**config.mk**
```make
export PLATFORM = ihp-sg13g2
export DESIGN_NAME = serial_adder
export DESIGN_NICKNAME = d
export VERILOG_FILES = /design/src/rtl/serial_adder.sv
export SDC_FILE = /design/constraint.sdc
export NUM_CORES = 1
export LEC_CHECK = 0
export ABC_CLOCK_PERIOD_IN_PS = 1300
export BUFFER_PORTS_ARGS = -buffer_cell sg13g2_buf_2
export CORE_UTILIZATION = 40
export DETAILED_ROUTE_END_ITERATION = 12
export MAX_ROUTING_LAYER = Metal4
export SYNTH_ARGS = -nofsm -noshare
export SYNTH_HDL_FRONTEND = slang
export SYNTH_SLANG_ARGS = --single-unit
```
**constraint.sdc**
```tcl
create_clock -name clk -period 1.3 [get_ports clk]
set_clock_uncertainty 0.15 [all_clocks]
set_input_delay 0.26 -clock clk [delete_from_list [all_inputs] [get_ports clk]]
set_output_delay 0.26 -clock clk [all_outputs]
set_load 0.03 [all_outputs]
```
**src/rtl/serial_adder.sv**
```systemverilog
// Bit-serial unsigned adder: operands are captured on start, added LSB-first one
// bit per clock through two half adders and a carry flop, then published with a done pulse.
module Half_adder (
   input  logic A,
   input  logic B,
   output logic CARRY,
   output logic SUM
);
   assign CARRY = A & B;
   assign SUM   = A ^ B;
endmodule

module serial_adder #(
   parameter int WIDTH = 8
) (
   input  logic             clk,
   input  logic             rst,
   input  logic             start,
   input  logic [WIDTH-1:0] a,
   input  logic [WIDTH-1:0] b,
   output logic             busy,
   output logic             done,
   output logic [WIDTH-1:0] sum,
   output logic             carry_out
);
   localparam int CW = $clog2(WIDTH);
   localparam logic [CW-1:0] LAST = CW'(WIDTH - 1);

   typedef enum logic [1:0] {S_IDLE, S_SHIFT, S_DONE} state_t;

   state_t           r_state, w_next;
   logic [WIDTH-1:0] r_a_sr, r_b_sr, r_r_sr, r_sum;
   logic             r_c, r_cout;
   logic [CW-1:0]    r_cnt;
   logic             w_c1, w_s1, w_c2, w_s, w_c_next;
   logic             w_accept, w_last;

   Half_adder u_ha1 (.A(r_a_sr[0]), .B(r_b_sr[0]), .CARRY(w_c1), .SUM(w_s1));
   Half_adder u_ha2 (.A(w_s1),      .B(r_c),       .CARRY(w_c2), .SUM(w_s));
   assign w_c_next = w_c1 | w_c2;

   // DONE accepts a new start just like IDLE, giving WIDTH+1 cycles per op.
   assign w_accept = start && (r_state == S_IDLE || r_state == S_DONE);
   assign w_last   = (r_cnt == LAST);

   always_ff @(posedge clk) begin
      if (rst) r_state <= S_IDLE;
      else     r_state <= w_next;
   end

   always_comb begin
      w_next = r_state;
      case (r_state)
         S_IDLE:  if (start) w_next = S_SHIFT;
         S_SHIFT: if (w_last) w_next = S_DONE;
         S_DONE:  w_next = start ? S_SHIFT : S_IDLE;
         default: w_next = S_IDLE;
      endcase
   end

   always_ff @(posedge clk) begin
      if (rst) begin
         r_a_sr <= '0;
         r_b_sr <= '0;
         r_r_sr <= '0;
         r_c    <= 1'b0;
         r_cnt  <= '0;
         r_sum  <= '0;
         r_cout <= 1'b0;
      end else begin
         if (w_accept) begin
            r_a_sr <= a;
            r_b_sr <= b;
            r_r_sr <= '0;
            r_c    <= 1'b0;
            r_cnt  <= '0;
         end else if (r_state == S_SHIFT) begin
            r_a_sr <= r_a_sr >> 1;
            r_b_sr <= r_b_sr >> 1;
            r_r_sr <= {w_s, r_r_sr[WIDTH-1:1]};
            r_c    <= w_c_next;
            // Counter saturates at the last bit index rather than wrapping.
            if (!w_last) r_cnt <= r_cnt + CW'(1);
            if (w_last) begin
               r_sum  <= {w_s, r_r_sr[WIDTH-1:1]};
               r_cout <= w_c_next;
            end
         end
      end
   end

   assign busy      = (r_state == S_SHIFT);
   assign done      = (r_state == S_DONE);
   assign sum       = r_sum;
   assign carry_out = r_cout;
endmodule

```
==> results of run 1 <==
## routing by layer
metal	wire length, um	track usage (%)	vias to the layer above
Metal5	0	-	-
Metal2	2860	13.2	610
Metal3	2290	7.67	21
Metal1	-	-	802
Metal4	118	0.244	0
## cell usage in the layout, fill, tap and decap left out, types with 4 or more instances in the layout
cell type  instances
tiehi             38
nand2_1           37
dfrbpq_1          37
nor2_1            34
buf_2             30
a21oi_1           25
buf_1             18
buf_4             10
nor4_1             7
mux2_1             5
nand3_1            5
nand2b_1           4
nor3_1             4
## critical path, cell delays in order, from the launching register on
cell and delay, ns:
dfrbpq_1 0.18, nand2b_2 0.13, inv_4 0.07, buf_8 0.09, buf_4 0.10
## metrics by stage
| stage | setup slack [ns] | instance area, um2 |
|---|---|---|
| 2_1_floorplan | 0.334 | 3510 |
| 4_1_cts | 0.00797 | 3940 |
| 6_report | 0.103 | 3970 |
| 3_5_place_dp | 0.138 | 3790 |
| 3_3_place_gp | 0.148 | 3790 |
| 5_1_grt | 0.0234 | 3970 |
## logic make-up after synthesis
kind of cell,count (synthesis)
buf+inv,14
compound gates,31
flops,38
other cells,1
mux,5
xor+xnor,2
simple gates,100
## worst max path at each step
stage / from / to / slack, ns / cells past startpoint
6_report: r_state[1] / busy / 0.10 / 4
5_1_grt: r_state[1] / r_b_sr[5] / 0.02 / 6
4_1_cts: r_state[0] / busy / 0.008 / 4
3_5_place_dp: r_state[0] / r_cnt[1] / 0.14 / 6
3_3_place_gp: start / r_a_sr[7] / 0.15 / 5
2_1_floorplan: r_state[1] / r_a_sr[4] / 0.33 / 6
## registers in the layout (all words and copies together) (netlist names)
name,flops
carry_out,1
r_a_sr,8
r_state,2
r_b_sr,8
r_c,1
r_r_sr,7
sum,8
r_cnt,3
## area by class of cell
cell class | count | area [um2] | share of cell area [%]
Inverter | 2 | 16.3 | 0.412
Clock buffer | 9 | 131 | 3.29
Multi-Input combinational cell | 138 | 1230 | 31.0
Clock inverter | 2 | 10.9 | 0.274
Timing Repair Buffer | 50 | 441 | 11.1
Sequential cell | 38 | 1860 | 47.0
Tie cell | 38 | 276 | 6.95
## power breakdown
group,switching (uW),internal [uW],total [uW]
clock,262,258,520
combinational,99.6,74.9,175
sequential,21.3,1640,1660
total,383,1970,2350
## Yosys cell counts, types with 2 or more instances
cell type | instances | area (um2)
buf_2 | 3 | 27.2
nor2b_1 | 2 | 18.1
mux2_1 | 5 | 90.7
buf_1 | 6 | 43.5
nor2_1 | 34 | 247
nand3_1 | 5 | 45.4
nand2_1 | 37 | 269
a22oi_1 | 2 | 21.7
nand2b_1 | 4 | 36.3
dfrbpq_1 | 38 | 1860
buf_8 | 2 | 47.2
o21ai_1 | 3 | 27.2
xnor2_1 | 2 | 29.0
nor3_2 | 2 | 32.7
a21oi_1 | 25 | 227
nor3_1 | 4 | 36.3
nor4_1 | 7 | 76.2
## repair_timing
item,4_1_cts,5_1_grt
setup buffers,1,0
endpoints found under the hold margin,0,0
endpoints found under the setup margin,1,1
resized for setup,1,4
==> flow_summary.json, run 1 <==
{
  "area.growth.synth_to_final_pct": 22.3,
  "ant_nets": 0,
  "drtIter0Drc": 42,
  "design.die.area_um2": 15600,
  "synth_xor_area_share_pct": 0.895,
  "drt-wirelength-per-cell_um": 19.0,
  "grt_usage_pct": 7.11,
  "cts_hold_buffers": 0,
  "critPathLaunchType": "flip-flop",
  "drv_slew": 0,
  "grt_setup_unrepaired": "false",
  "final.setup.tns_ns": 0,
  "synth_comb_area_leader": "simple AND/OR/NAND/NOR gates",
  "synthSimpleGateAreaFrac_pct": 25.3,
  "critPathArrivalTime_ns": 0.79,
  "min_path_type": "input pin to flip-flop",
  "layout-drive-gt1-share_pct": 17.3,
  "clock_sinks": 38,
  "critPathKind": "flip-flop to output pin",
  "reg2reg_depth": 6,
  "boundaryPins": 30,
  "cts_tree": "built",
  "cp-end-kind": "output pin",
  "io_buffers": 29,
  "coreArea_um2": 7800,
  "ys_ff_latch": 38,
  "synthMuxAreaShare_pct": 2.80,
  "worstReg2RegEnd": "r_b_sr[5]",
  "die_y_um": 125,
  "n_antenna_cell": 0,
  "viasPerCell": 5.17,
  "route.detailed.drc": 0,
  "taps": 0,
  "hold_violations": 0,
  "drt-total-wl_um": 5270,
  "clkLatencyLatePin_ns": 0.22,
  "syn_area_per_cell_um2": 17.0,
  "period_needed_ns": 1.20,
  "synth_cell_types": 27,
  "rows": 23,
  "initial_utilization_pct": 41.5,
  "worst-path-max-fanout": 8,
  "grt_pass1_wl_um": 8650,
  "fmax_mhz": 836,
  "drv_fanout": 0,
  "worstMarginPinSlew_ns": 0.187,
  "grt_pass1_vias": 1528,
  "max_cap_violations": 0,
  "drt_first_pass_iters": 4,
  "utilization_pct": 50.8,
  "htreeDepth": 3,
  "r2r_start": "r_state[1]",
  "synth_compound_area_share_pct": 8.90,
  "final.period_utilization_pct": 92.0,
  "clk_pin_slew_ns": 0.04,
  "vias": 1433,
  "root_buffer": "buf_4",
  "grt_max_degree": 9,
  "crit_required_ns": 0.89,
  "holdPathEnd": "r_a_sr[7]",
  "status": "complete, no violations",
  "yosysWarnings": 1,
  "die_w_um": 125,
  "slew-limit-headroom_pct": 92.5,
  "clockBufferDepth": 2,
  "place_inst": 265,
  "fin_hold_ws_ns": 0.0534,
  "place_congestion": 0.568,
  "peakVddDrop_mv": 4.74,
  "p_per_area_nw_per_um2": 594,
  "hp-start": "a[7]",
  "finalPower_uw": 2350,
  "syn_inst": 191,
  "yosysSeqAreaShare_pct": 57.4,
  "nets": 296,
  "cts_buffers": 9,
  "regToRegSetupSlack_ns": 0.12,
  "synth_flop_cell": "dfrbpq_1",
  "antenna_found_initial": 0,
  "hold_depth": 3,
  "fillCellCount": 464,
  "finalNonFillerCells": 277,
  "hpwl_um": 3990,
  "synth_area_um2": 3240,
  "setup-violations-final": 0,
  "leakage_uw": 0.253,
  "overflow": 0
}
No activity file was read; power rests on OpenSTA's default activity.
==> inputs of run 2 (changes only) <==
--- a/config.mk
+++ b/config.mk
@@ -8,6 +8,7 @@
 export ABC_CLOCK_PERIOD_IN_PS = 1300
 export BUFFER_PORTS_ARGS = -buffer_cell sg13g2_buf_2
 export CORE_UTILIZATION = 40
+export CTS_BUF_LIST = sg13g2_buf_2
 export DETAILED_ROUTE_END_ITERATION = 12
 export MAX_ROUTING_LAYER = Metal4
 export SYNTH_ARGS = -nofsm -noshare
==> run 2 against run 1 <==
Sequential cell count unchanged; critical path depth increased by 2; wire length grew 1.8%; via count grew 1.3%; highest routed layer unchanged; combinational power increased by 3%; critical endpoint is now r_b_sr[5]; count of clock-buffer cells in the layout is the same; critical path type is now flip-flop to flip-flop.
==> flow_summary.json, run 2 (synthesis gave the netlist of run 1 again) <==
{
  "drt-total-wl_um": 5360,
  "antenna_found_initial": 0,
  "n_antenna_cell": 0,
  "hold_violations": 0,
  "grt_usage_pct": 7.10,
  "root_buffer": "buf_2",
  "clk_pin_slew_ns": 0.07,
  "leakage_uw": 0.251,
  "die_w_um": 125,
  "drv_slew": 0,
  "ant_nets": 0,
  "peakVddDrop_mv": 4.78,
  "taps": 0,
  "max_cap_violations": 0,
  "status": "complete, no violations",
  "worst-path-max-fanout": 7,
  "nets": 300,
  "setup-violations-final": 0,
  "drv_fanout": 0,
  "drt_first_pass_iters": 4,
  "viasPerCell": 5.17,
  "final.period_utilization_pct": 92.3,
  "wl_metal2_um": 2890,
  "coreArea_um2": 7800,
  "cts_tree": "built",
  "design.die.area_um2": 15600,
  "period_needed_ns": 1.20,
  "grt_setup_unrepaired": "false",
  "hpwl_um": 3990,
  "clockBufferDepth": 2,
  "crit_required_ns": 1.24,
  "min_path_type": "input pin to flip-flop",
  "clkLatencyLatePin_ns": 0.25,
  "area.growth.synth_to_final_pct": 22.6,
  "cp-end-kind": "flip-flop",
  "critPathArrivalTime_ns": 1.14,
  "worstMarginPinSlew_ns": 0.190,
  "clock_sinks": 38,
  "mostFrequentLayoutCell": "buf_2",
  "grt_pass1_wl_um": 8730,
  "place_congestion": 0.568,
  "grt_pass1_vias": 1523,
  "grt_max_degree": 9,
  "p_per_area_nw_per_um2": 560,
  "wl_metal4_um": 140,
  "top_layer_used": "Metal4",
  "boundaryPins": 30,
  "rows": 23,
  "vias": 1452,
  "layout-drive-gt1-share_pct": 17.1,
  "cts_buffers": 9,
  "fmax_mhz": 833,
  "critPathLaunchType": "flip-flop",
  "overflow": 0,
  "initial_utilization_pct": 41.5,
  "drt-wirelength-per-cell_um": 19.1,
  "io_buffers": 29,
  "utilization_pct": 50.9,
  "htreeDepth": 3,
  "drtIter0Drc": 45,
  "slew-limit-headroom_pct": 92.4,
  "final_area_um2": 3970,
  "route.detailed.drc": 0,
  "metal3_wirelength_um": 2340,
  "fillCellCount": 470,
  "die_y_um": 125,
  "dpl_cell_area_um2": 3790,
  "final.setup.tns_ns": 0,
  "final_cell_mix": "buf_2 (39), tiehi (38), nand2_1 (37), dfrbpq_1 (37), nor2_1 (34)",
  "critPathKind": "flip-flop to flip-flop"
}
-- run 2: worst max-delay path, stage by stage, from the launching register on --
cell and delay [ns]:
dfrbpq_1 0.18, nand2b_2 0.12, buf_1 0.13, buf_1 0.16, nand2_2 0.12, nor2_1 0.06
nor4_1 0.13
-- run 2: worst paths after layout --
check                           depth (start not counted)  slack (ns)        end        from
worst max-delay path                                    6        0.10  r_b_sr[5]  r_state[1]
worst min-delay path                                    2        0.03  r_b_sr[4]         rst
worst max register to register                          6        0.10  r_b_sr[5]  r_state[1]
worst min register to register                          2        0.15  carry_out   carry_out
-- run 2: area by class of cell --
class	instances	area, um2	area share (%)
Clock inverter	2	10.9	0.274
Timing Repair Buffer	54	497	12.5
Multi-Input combinational cell	138	1230	30.9
Sequential cell	38	1860	46.9
Clock buffer	9	81.6	2.05
Tie cell	38	276	6.94
Inverter	2	16.3	0.411
-- run 2: through the flow --
| stage | std cells | setup WS [ns] | hold WS, ns | power [uW] |
|---|---|---|---|---|
| floorplan | 228 | 0.334 | 0.123 | 1800 |
| global placement | 265 | 0.148 | 0.134 | 1840 |
| detailed placement | 265 | 0.138 | 0.138 | 1850 |
| CTS | 277 | 0.00291 | 0.0124 | 2240 |
| global route | 281 | 0.0118 | 0.0107 | 2320 |
| finish | 281 | 0.100 | 0.0294 | 2220 |
-- run 2: timing repair --
action | CTS | global route
setup buffers | 1 | 1
gates cloned | 0 | 0
hold buffers | 0 | 3
setup endpoints to repair | 1 | 1
hold endpoints to repair | 0 | 3
resized for setup | 4 | 1
-- run 2: where the power goes --
part	switching [uW]	internal, uW	total [uW]
combinational	101	80.3	181
sequential	20.9	1630	1650
clock	250	141	391
-- run 2: layer usage --
| metal | vias up | track usage [%] |
|---|---|---|
| Metal2 | 619 | 13.1 |
| Metal4 | 0 | 0.0609 |
| Metal5 | - | - |
| Metal1 | 805 | - |
| Metal3 | 28 | 7.88 |
==> inputs of run 3 (changes only) <==
--- a/config.mk
+++ b/config.mk
@@ -11,6 +11,7 @@
 export CTS_BUF_LIST = sg13g2_buf_2
 export DETAILED_ROUTE_END_ITERATION = 12
 export MAX_ROUTING_LAYER = Metal4
+export SETUP_SLACK_MARGIN = 0.3
 export SYNTH_ARGS = -nofsm -noshare
 export SYNTH_HDL_FRONTEND = slang
 export SYNTH_SLANG_ARGS = --single-unit
==> run 3 against run 2 <==
Critical path depth increased by 3; combinational power increased by 39%; sequential power about the same; sequential share of layout area decreased by 5.8 points; critical path type unchanged; highest routed layer unchanged.
==> flow_summary.json, run 3 (synthesis gave the netlist of run 1 again) <==
{
  "status": "complete, no violations",
  "initial_utilization_pct": 41.5,
  "drt-wirelength-per-cell_um": 19.6,
  "nets": 315,
  "boundaryPins": 30,
  "setup-violations-final": 0,
  "htreeDepth": 3,
  "final_cell_mix": "tiehi (38), nand2_1 (35), buf_2 (33), nor2_1 (28), dfrbpq_1 (28)",
  "route.detailed.drc": 0,
  "min_path_type": "input pin to flip-flop",
  "die_y_um": 125,
  "ant_nets": 0,
  "drt-total-wl_um": 5790,
  "critPathKind": "flip-flop to flip-flop",
  "critPathArrivalTime_ns": 1.15,
  "area.growth.synth_to_final_pct": 41.0,
  "clock_sinks": 38,
  "grt_pass1_wl_um": 8810,
  "fmax_mhz": 851,
  "crit_required_ns": 1.28,
  "drv_fanout": 0,
  "cp-end-kind": "flip-flop",
  "mostFrequentLayoutCell": "tiehi",
  "place_congestion": 0.568,
  "leakage_uw": 0.235,
  "grt_setup_unrepaired": "true",
  "io_buffers": 29,
  "max_stage_delay_ns": 0.19,
  "drtIter0Drc": 43,
  "rows": 23,
  "n_antenna_cell": 0,
  "viasPerCell": 5.03,
  "grt_max_degree": 9,
  "grt_usage_pct": 7.14,
  "final.setup.tns_ns": 0,
  "worstMarginPinSlew_ns": 0.193,
  "taps": 0,
  "critPathBufInv": 5,
  "drt_first_pass_iters": 4,
  "crit_chain": "nand2b_2, inv_4, buf_8, buf_1, buf_8, buf_16, a21oi_1, nand2b_1, a21oi_1",
  "p_per_area_nw_per_um2": 504,
  "cts_buffers": 9,
  "cts_tree": "built",
  "grt_pass1_vias": 1550,
  "clk_pin_slew_ns": 0.07,
  "root_buffer": "buf_2",
  "max_cap_violations": 0,
  "dpl_cell_area_um2": 3790,
  "slew-limit-headroom_pct": 92.3,
  "crit_slowest_cell": "dfrbpq_1",
  "die_w_um": 125,
  "clkLatencyLatePin_ns": 0.25,
  "drv_slew": 0,
  "worst-path-max-fanout": 7,
  "hold_violations": 0,
  "antenna_found_initial": 0,
  "regToRegSetupSlack_ns": 0.13,
  "overflow": 0,
  "vias": 1489,
  "period_needed_ns": 1.17,
  "critPathLaunchType": "flip-flop",
  "crit_family": "buffers and inverters",
  "layout-drive-gt1-share_pct": 31.4,
  "clockBufferDepth": 2,
  "coreArea_um2": 7800,
  "design.die.area_um2": 15600,
  "final.period_utilization_pct": 90.4,
  "peakVddDrop_mv": 2.92,
  "hpwl_um": 3990,
  "final_area_um2": 4570
}
run 3: cell count changes in the layout (fill, tap and decap cells not counted), sizes merged:
| cell | change |
|---|---|
| buf | +15 |
run 3: worst reg2reg max path: stages (launching register included):
cell and delay (ns):
dfrbpq_1 0.19, nand2b_2 0.13, inv_4 0.04, buf_8 0.07
buf_1 0.09, buf_8 0.08, buf_16 0.07, a21oi_1 0.08
nand2b_1 0.11, a21oi_1 0.07
run 3: metal layers:
layer	up-vias	share of wire (%)	global-route usage, %	routed length, um
Metal3	35	40	8.04	2320
Metal2	618	57	12.9	3290
Metal5	-	0	-	0
Metal4	0	3.2	0.152	184
Metal1	836	-	-	-
run 3: path summary, 6_finish.rpt:
path	startpoint	to	cells past startpoint
min	rst	r_b_sr[2]	2
max reg2reg	r_state[1]	r_c	9
min reg2reg	r_b_sr[7]	r_b_sr[7]	2
max	r_state[1]	r_c	9
run 3: report_power, final:
part	internal, uW	total, uW	switching (uW)
Clock	141	400	259
Combinational	131	251	120
Sequential	1630	1650	22.5
run 3: metrics by stage:
step	util (%)	setup WS (ns)	std cells	hold WS [ns]	total power (uW)
final	58.6	0.125	296	0.0364	2300
after global routing	58.6	0.0805	296	0.00286	2400
after CTS	51.3	0.132	282	0.0124	2250
after detailed placement	48.6	0.138	265	0.138	1850
after global placement	48.6	0.148	265	0.134	1840
after floorplan	-	0.334	228	0.123	1800
run 3: timing repair:
item / CTS / global route
endpoints found under the setup margin: 41 / 49
hold endpoints to repair: 0 / 3
hold buffers: 0 / 3
gates resized for setup: 12 / 66
pin swaps: 1 / 4
setup buffers: 6 / 11
run 3: layout make-up:
cell class	count	area, um2
tie cells	38	276
multi-input cells	138	1350
flip-flops and latches	38	1880
repair buffers	69	958
clock inverters	2	10.9
inverters	2	16.3
clock buffers	9	81.6
fillers	406	3230
